<file path="config.mk">
export PLATFORM = ihp-sg13g2
export DESIGN_NAME = branch_predictor
export DESIGN_NICKNAME = d
export VERILOG_FILES = /design/src/rtl/branch_predictor.sv
export SDC_FILE = /design/constraint.sdc
export NUM_CORES = 2
export LEC_CHECK = 0
export BUFFER_PORTS_ARGS = -buffer_cell sg13g2_buf_2
export CORE_MARGIN = 20
export CORE_UTILIZATION = 29
export CTS_BUF_LIST = sg13g2_buf_4 sg13g2_buf_8
export DETAILED_ROUTE_END_ITERATION = 16
export PLACE_DENSITY = 0.49
export REMOVE_ABC_BUFFERS = 1
export SLEW_MARGIN = 10
export SYNTH_ARGS = -nofsm -noshare
export SYNTH_HDL_FRONTEND = slang
export SYNTH_SLANG_ARGS = --single-unit
export TNS_END_PERCENT = 100
</file>
<file path="constraint.sdc">
create_clock -name clk -period 4.9 [get_ports clk]
set_clock_uncertainty 0.2 [all_clocks]
set_input_delay 1.225 -clock clk [delete_from_list [all_inputs] [get_ports clk]]
set_output_delay 1.225 -clock clk [all_outputs]
set_load 0.005 [all_outputs]
</file>
<file path="src/rtl/branch_predictor.sv">
// Branch prediction unit for the IF stage: a tagged BTB with 2-bit saturating
// counters, trained from EX-stage resolutions, plus saturating accuracy counters.
module branch_predictor #(
  parameter int ENTRIES = 16,
  parameter int ADDR_W  = 32,
  parameter int STAT_W  = 32
) (
  input  logic              clk,
  input  logic              rst,
  input  logic [1:0]        strategy,
  input  logic [ADDR_W-1:0] if_pc,
  output logic              pred_taken,
  output logic [ADDR_W-1:0] pred_target,
  input  logic              upd_valid,
  input  logic [ADDR_W-1:0] upd_pc,
  input  logic              upd_taken,
  input  logic [ADDR_W-1:0] upd_target,
  input  logic              upd_mispredict,
  output logic [STAT_W-1:0] stat_updates,
  output logic [STAT_W-1:0] stat_mispredicts
);

  localparam int IDX_W = $clog2(ENTRIES);
  localparam int TAG_W = ADDR_W - IDX_W - 2;

  typedef enum logic [1:0] {
    STRAT_NOT_TAKEN = 2'b00,
    STRAT_TAKEN     = 2'b01,
    STRAT_DELAY     = 2'b10,
    STRAT_DYNAMIC   = 2'b11
  } strategy_t;

  logic              valid_q  [ENTRIES];
  logic [TAG_W-1:0]  tag_q    [ENTRIES];
  logic [1:0]        ctr_q    [ENTRIES];
  logic [ADDR_W-1:0] target_q [ENTRIES];

  logic [IDX_W-1:0] lk_idx, up_idx;
  logic [TAG_W-1:0] lk_tag, up_tag;
  logic             lk_hit, up_hit;
  logic             unused_pc_lsbs;

  assign lk_idx = if_pc[IDX_W+1:2];
  assign lk_tag = if_pc[ADDR_W-1:IDX_W+2];
  assign up_idx = upd_pc[IDX_W+1:2];
  assign up_tag = upd_pc[ADDR_W-1:IDX_W+2];
  assign lk_hit = valid_q[lk_idx] && (tag_q[lk_idx] == lk_tag);
  assign up_hit = valid_q[up_idx] && (tag_q[up_idx] == up_tag);

  // Instructions are word aligned, so the byte offset never selects anything.
  assign unused_pc_lsbs = ^{if_pc[1:0], upd_pc[1:0]};

  // Lookup reads registered state only, so a same-cycle update is not seen.
  always_comb begin
    pred_taken = 1'b0;
    case (strategy_t'(strategy))
      STRAT_TAKEN:   pred_taken = lk_hit;
      STRAT_DYNAMIC: pred_taken = lk_hit & ctr_q[lk_idx][1];
      default:       pred_taken = 1'b0;
    endcase
    if (rst) pred_taken = 1'b0;
    pred_target = pred_taken ? target_q[lk_idx] : if_pc + ADDR_W'(4);
  end

  // NOTE: sequential state uses non-blocking assignments so every entry and
  // counter samples the same pre-edge values regardless of statement order.
  always_ff @(posedge clk) begin
    if (rst) begin
      // NOTE: the table is reset entry by entry because valid bits must clear;
      // this keeps it in flops rather than a RAM macro, which is fine at this size.
      for (int i = 0; i < ENTRIES; i++) begin
        valid_q[i]  <= 1'b0;
        tag_q[i]    <= '0;
        ctr_q[i]    <= 2'b01;
        target_q[i] <= '0;
      end
      stat_updates     <= '0;
      stat_mispredicts <= '0;
    end else if (upd_valid) begin
      if (up_hit) begin
        if (upd_taken) begin
          if (ctr_q[up_idx] != 2'b11) ctr_q[up_idx] <= ctr_q[up_idx] + 2'd1;
          target_q[up_idx] <= upd_target;
        end else if (ctr_q[up_idx] != 2'b00) begin
          ctr_q[up_idx] <= ctr_q[up_idx] - 2'd1;
        end
      end else if (upd_taken) begin
        // Allocation replaces whatever aliased there, starting weakly taken.
        valid_q[up_idx]  <= 1'b1;
        tag_q[up_idx]    <= up_tag;
        ctr_q[up_idx]    <= 2'b10;
        target_q[up_idx] <= upd_target;
      end

      if (stat_updates != '1) stat_updates <= stat_updates + STAT_W'(1);
      if (upd_mispredict && (stat_mispredicts != '1))
        stat_mispredicts <= stat_mispredicts + STAT_W'(1);
    end
  end

endmodule

</file>
==> impl_metrics.py <==
metrics = {
    "sta": {
        "fin_ws_ps": 43.7,
        "grt_setup_unrepaired": "true",
        "post-route-period-util_pct": 99.1,
        "hold_ws_ps": 97.4,
        "max_freq_mhz": 206,
        "drv_fanout": 1,
        "hold_viol": 0,
        "final.setup.tns_ps": 0,
        "setup_violations": 0,
        "tightest_slew_ps": 1140,
        "fin_crit_ps": 4860,
        "relSlewSlack_pct": 54.7,
        "maxSlewViolCount": 0,
    },
    "synth": {
        "synth_top_cells_by_area": "dfrbpq_1, mux4_1, mux2_1, nand2_1, o21ai_1",
        "yosys_warnings": 1,
        "syn_area_per_cell_sq_um": 19.6,
        "ys_ff_latch": 1040,
        "synth_cells": 5432,
        "yosysTopAreaCellShare_pct": 47.9,
        "yosysSeqAreaShare_pct": 47.9,
        "syn_area_sq_um": 106000,
        "synth_flop_cell": "dfrbpq_1",
        "ys_types": 40,
        "synth_top_area_cell": "dfrbpq_1",
    },
    "clock_tree": {
        "cts.sinks": 1040,
        "htree_levels": 5,
        "cts_made_buffers": 181,
        "clk_pin_slew_ps": 40,
        "clockRootBuffer": "buf_8",
        "clock_latency_ps": 510,
        "cts_tree": "built",
        "cts.path.max_buffers": 4,
    },
    "cells_and_area": {
        "area_growth_pct": 14.8,
        "mostFrequentLayoutCells": "nand2_1, dfrbpq_1, tiehi",
        "final_nets": 7189,
        "n_antenna_cell": 0,
        "drive_above_1_share_pct": 9.29,
        "final_common_cell": "nand2_1",
    },
    "floorplanning": {
        "fp.dieArea_sq_um": 417000,
        "die_width_um": 646,
        "coreArea_sq_um": 364000,
        "ioPinCount": 200,
        "start_util_pct": 29.2,
        "die_h_um": 646,
        "taps": 0,
        "rows": 159,
    },
    "routing": {
        "dr_total_vias": 42800,
        "wl_per_cell_um": 37.0,
        "metal4_length_mm": 9.48,
        "drtPass1Iterations": 5,
        "metal3_length_mm": 119,
        "wl_mm": 262,
        "metal2_length_mm": 134,
        "drt_iter0_drc": 1954,
        "final_antenna_net_count": 0,
        "viasPerCell": 6.03,
        "route.detailed.drc": 0,
    },
    "global_routing": {
        "grt_pass1_vias": 44500,
        "grt_pass1_wl_mm": 373,
        "antenna_found_initial": 5,
        "grt_overflow": 0,
        "grt_max_degree": 17,
        "grt_use_total_pct": 7.92,
    },
    "placement": {
        "port_buffers": 197,
        "place.gp.congestion": 0.476,
        "dp_slack_ps": -336,
        "dp_hpwl_mm": 203,
    },
    "critical_path": {
        "crit_slowest_cell": "and4_2",
        "critPathMaxFanout": 4,
        "reg2reg_depth": 11,
        "cp_top_family": "simple AND/OR/NAND/NOR gates",
        "critPathKind": "in -> out",
        "worstPathRequired_ps": 3470,
        "path_depth": 14,
        "crit_chain": "buf_2 -> and4_2 -> buf_8 -> and4_2 -> and4_2 -> nand4_1 -> buf_2 -> nor3_2 -> and3_2 -> nand4_1 -> xor2_1 -> o21ai_1 -> buf_8 -> buf_8",
        "cp.arrival_ps": 3430,
        "start_kind": "input pin",
        "slowest_delay_ps": 280,
        "crit_path_end_kind": "output port",
        "path_buf_inv": 5,
    },
    "min_path": {
        "hp-class": "reg -> reg",
        "hold_depth": 2,
    },
    "power_and_ir_drop": {
        "ir_drop_v": 0.00554,
        "pwr_density_cell_nw_per_um2": 147,
        "power_uw": 18000,
        "leakagePower_uw": 15.7,
    },
    "flow_run": {
        "drv_cap": 0,
    },
    "run_status": {
        "status": "complete, but fails checks",
        "violations": "fanout limit",
    },
}
## kinds of logic (layout without fill, tap and decap cells)
logic type                after synthesis  in the layout  synth area share (%)
AOI/OAI and AO/OA                     683            683                  5.93
xor gates and xnor gates              131            131                  1.79
buffers and inverters                 685           1309                  6.61
DFF                                  1040           1040                  47.9
muxes                                 892            892                  22.6
other                                   1           1040               0.00682
and+or+nand+nor                      2000           2000                  15.1
## synthesized netlist by cell type (all sizes together) (10+ instances only)
master  instances
o21ai         603
nor4           17
xor2           43
a221oi         11
dfrbpq       1040
nor3           29
nand2        1159
nand3          55
a22oi          22
mux2          498
and2           17
mux4          394
a21oi          44
xnor2          88
and4           12
or2            27
and3           10
nor2b         425
buf           609
nand4          45
inv            76
nand2b         28
nor2          165
## per-layer routing
layer	global-route usage, %	vias to the layer above	share of wire, %
Metal5	0	-	0.040
Metal4	0.641	15	3.6
Metal3	13.1	689	45
Metal2	18.4	19900	51
Metal1	-	22200	-
## report_power, final
group	switching (uW)	internal, uW
clock network	2370	2810
logic	623	569
registers	25.2	11500
total	3020	14900
## final timing paths
| path | endpoint | startpoint | slack (ps) |
|---|---|---|---|
| setup reg to reg | tag_q[11][0]$_SDFFCE_PN0P_ | tag_q[7][15]$_SDFFCE_PN0P_ | 1750 |
| hold reg to reg | target_q[1][8]$_SDFFCE_PN0P_ | target_q[1][8]$_SDFFCE_PN0P_ | 100 |
| hold / removal | target_q[1][8]$_SDFFCE_PN0P_ | target_q[1][8]$_SDFFCE_PN0P_ | 100 |
| setup / recovery | pred_target[31] | if_pc[5] | 40 |
## stage by stage
stage / instance area, sq um / std cells / utilization, %
finish: 122000 / 7095 / 33.5
global placement: 117000 / 6894 / 32.2
detailed placement: 117000 / 6894 / 32.2
floorplan: 107000 / 5862 / -
CTS: 122000 / 7090 / 33.5
global route: 122000 / 7095 / 33.5
## state kept, by name, indices dropped and copies added (netlist names)
name,count
ctr_q,32
stat_mispredicts,32
stat_updates,32
tag_q,416
target_q,512
valid_q,16
## layout make-up
type                       instances  area, sq um
clock buffer                     186         4390
clock inverter                     6         43.5
fill                           23200       242000
inverter                          76          417
multi-input combinational       3706        48500
sequential                      1040        50900
tie                             1040         7550
timing repair buffer            1041        10200
## what timing repair did
item                       in CTS  in global routing
setup endpoints to repair      29                 32
setup buffers                   6                  5
pin swaps                       8                 12
resized for setup              17                 46
hold buffers                    0                  0
## worst register-to-register path: cells and delay by family (launching register included)
| kind | cells | stage delay (ps) |
|---|---|---|
| AND/OR/NAND/NOR | 5 | 1560 |
| multiplexers | 3 | 410 |
| AO/OA/AOI/OAI | 2 | 310 |
| buffers and inverters | 1 | 310 |
| flip-flops | 1 | 220 |
Power figures use the tool's default switching activity.
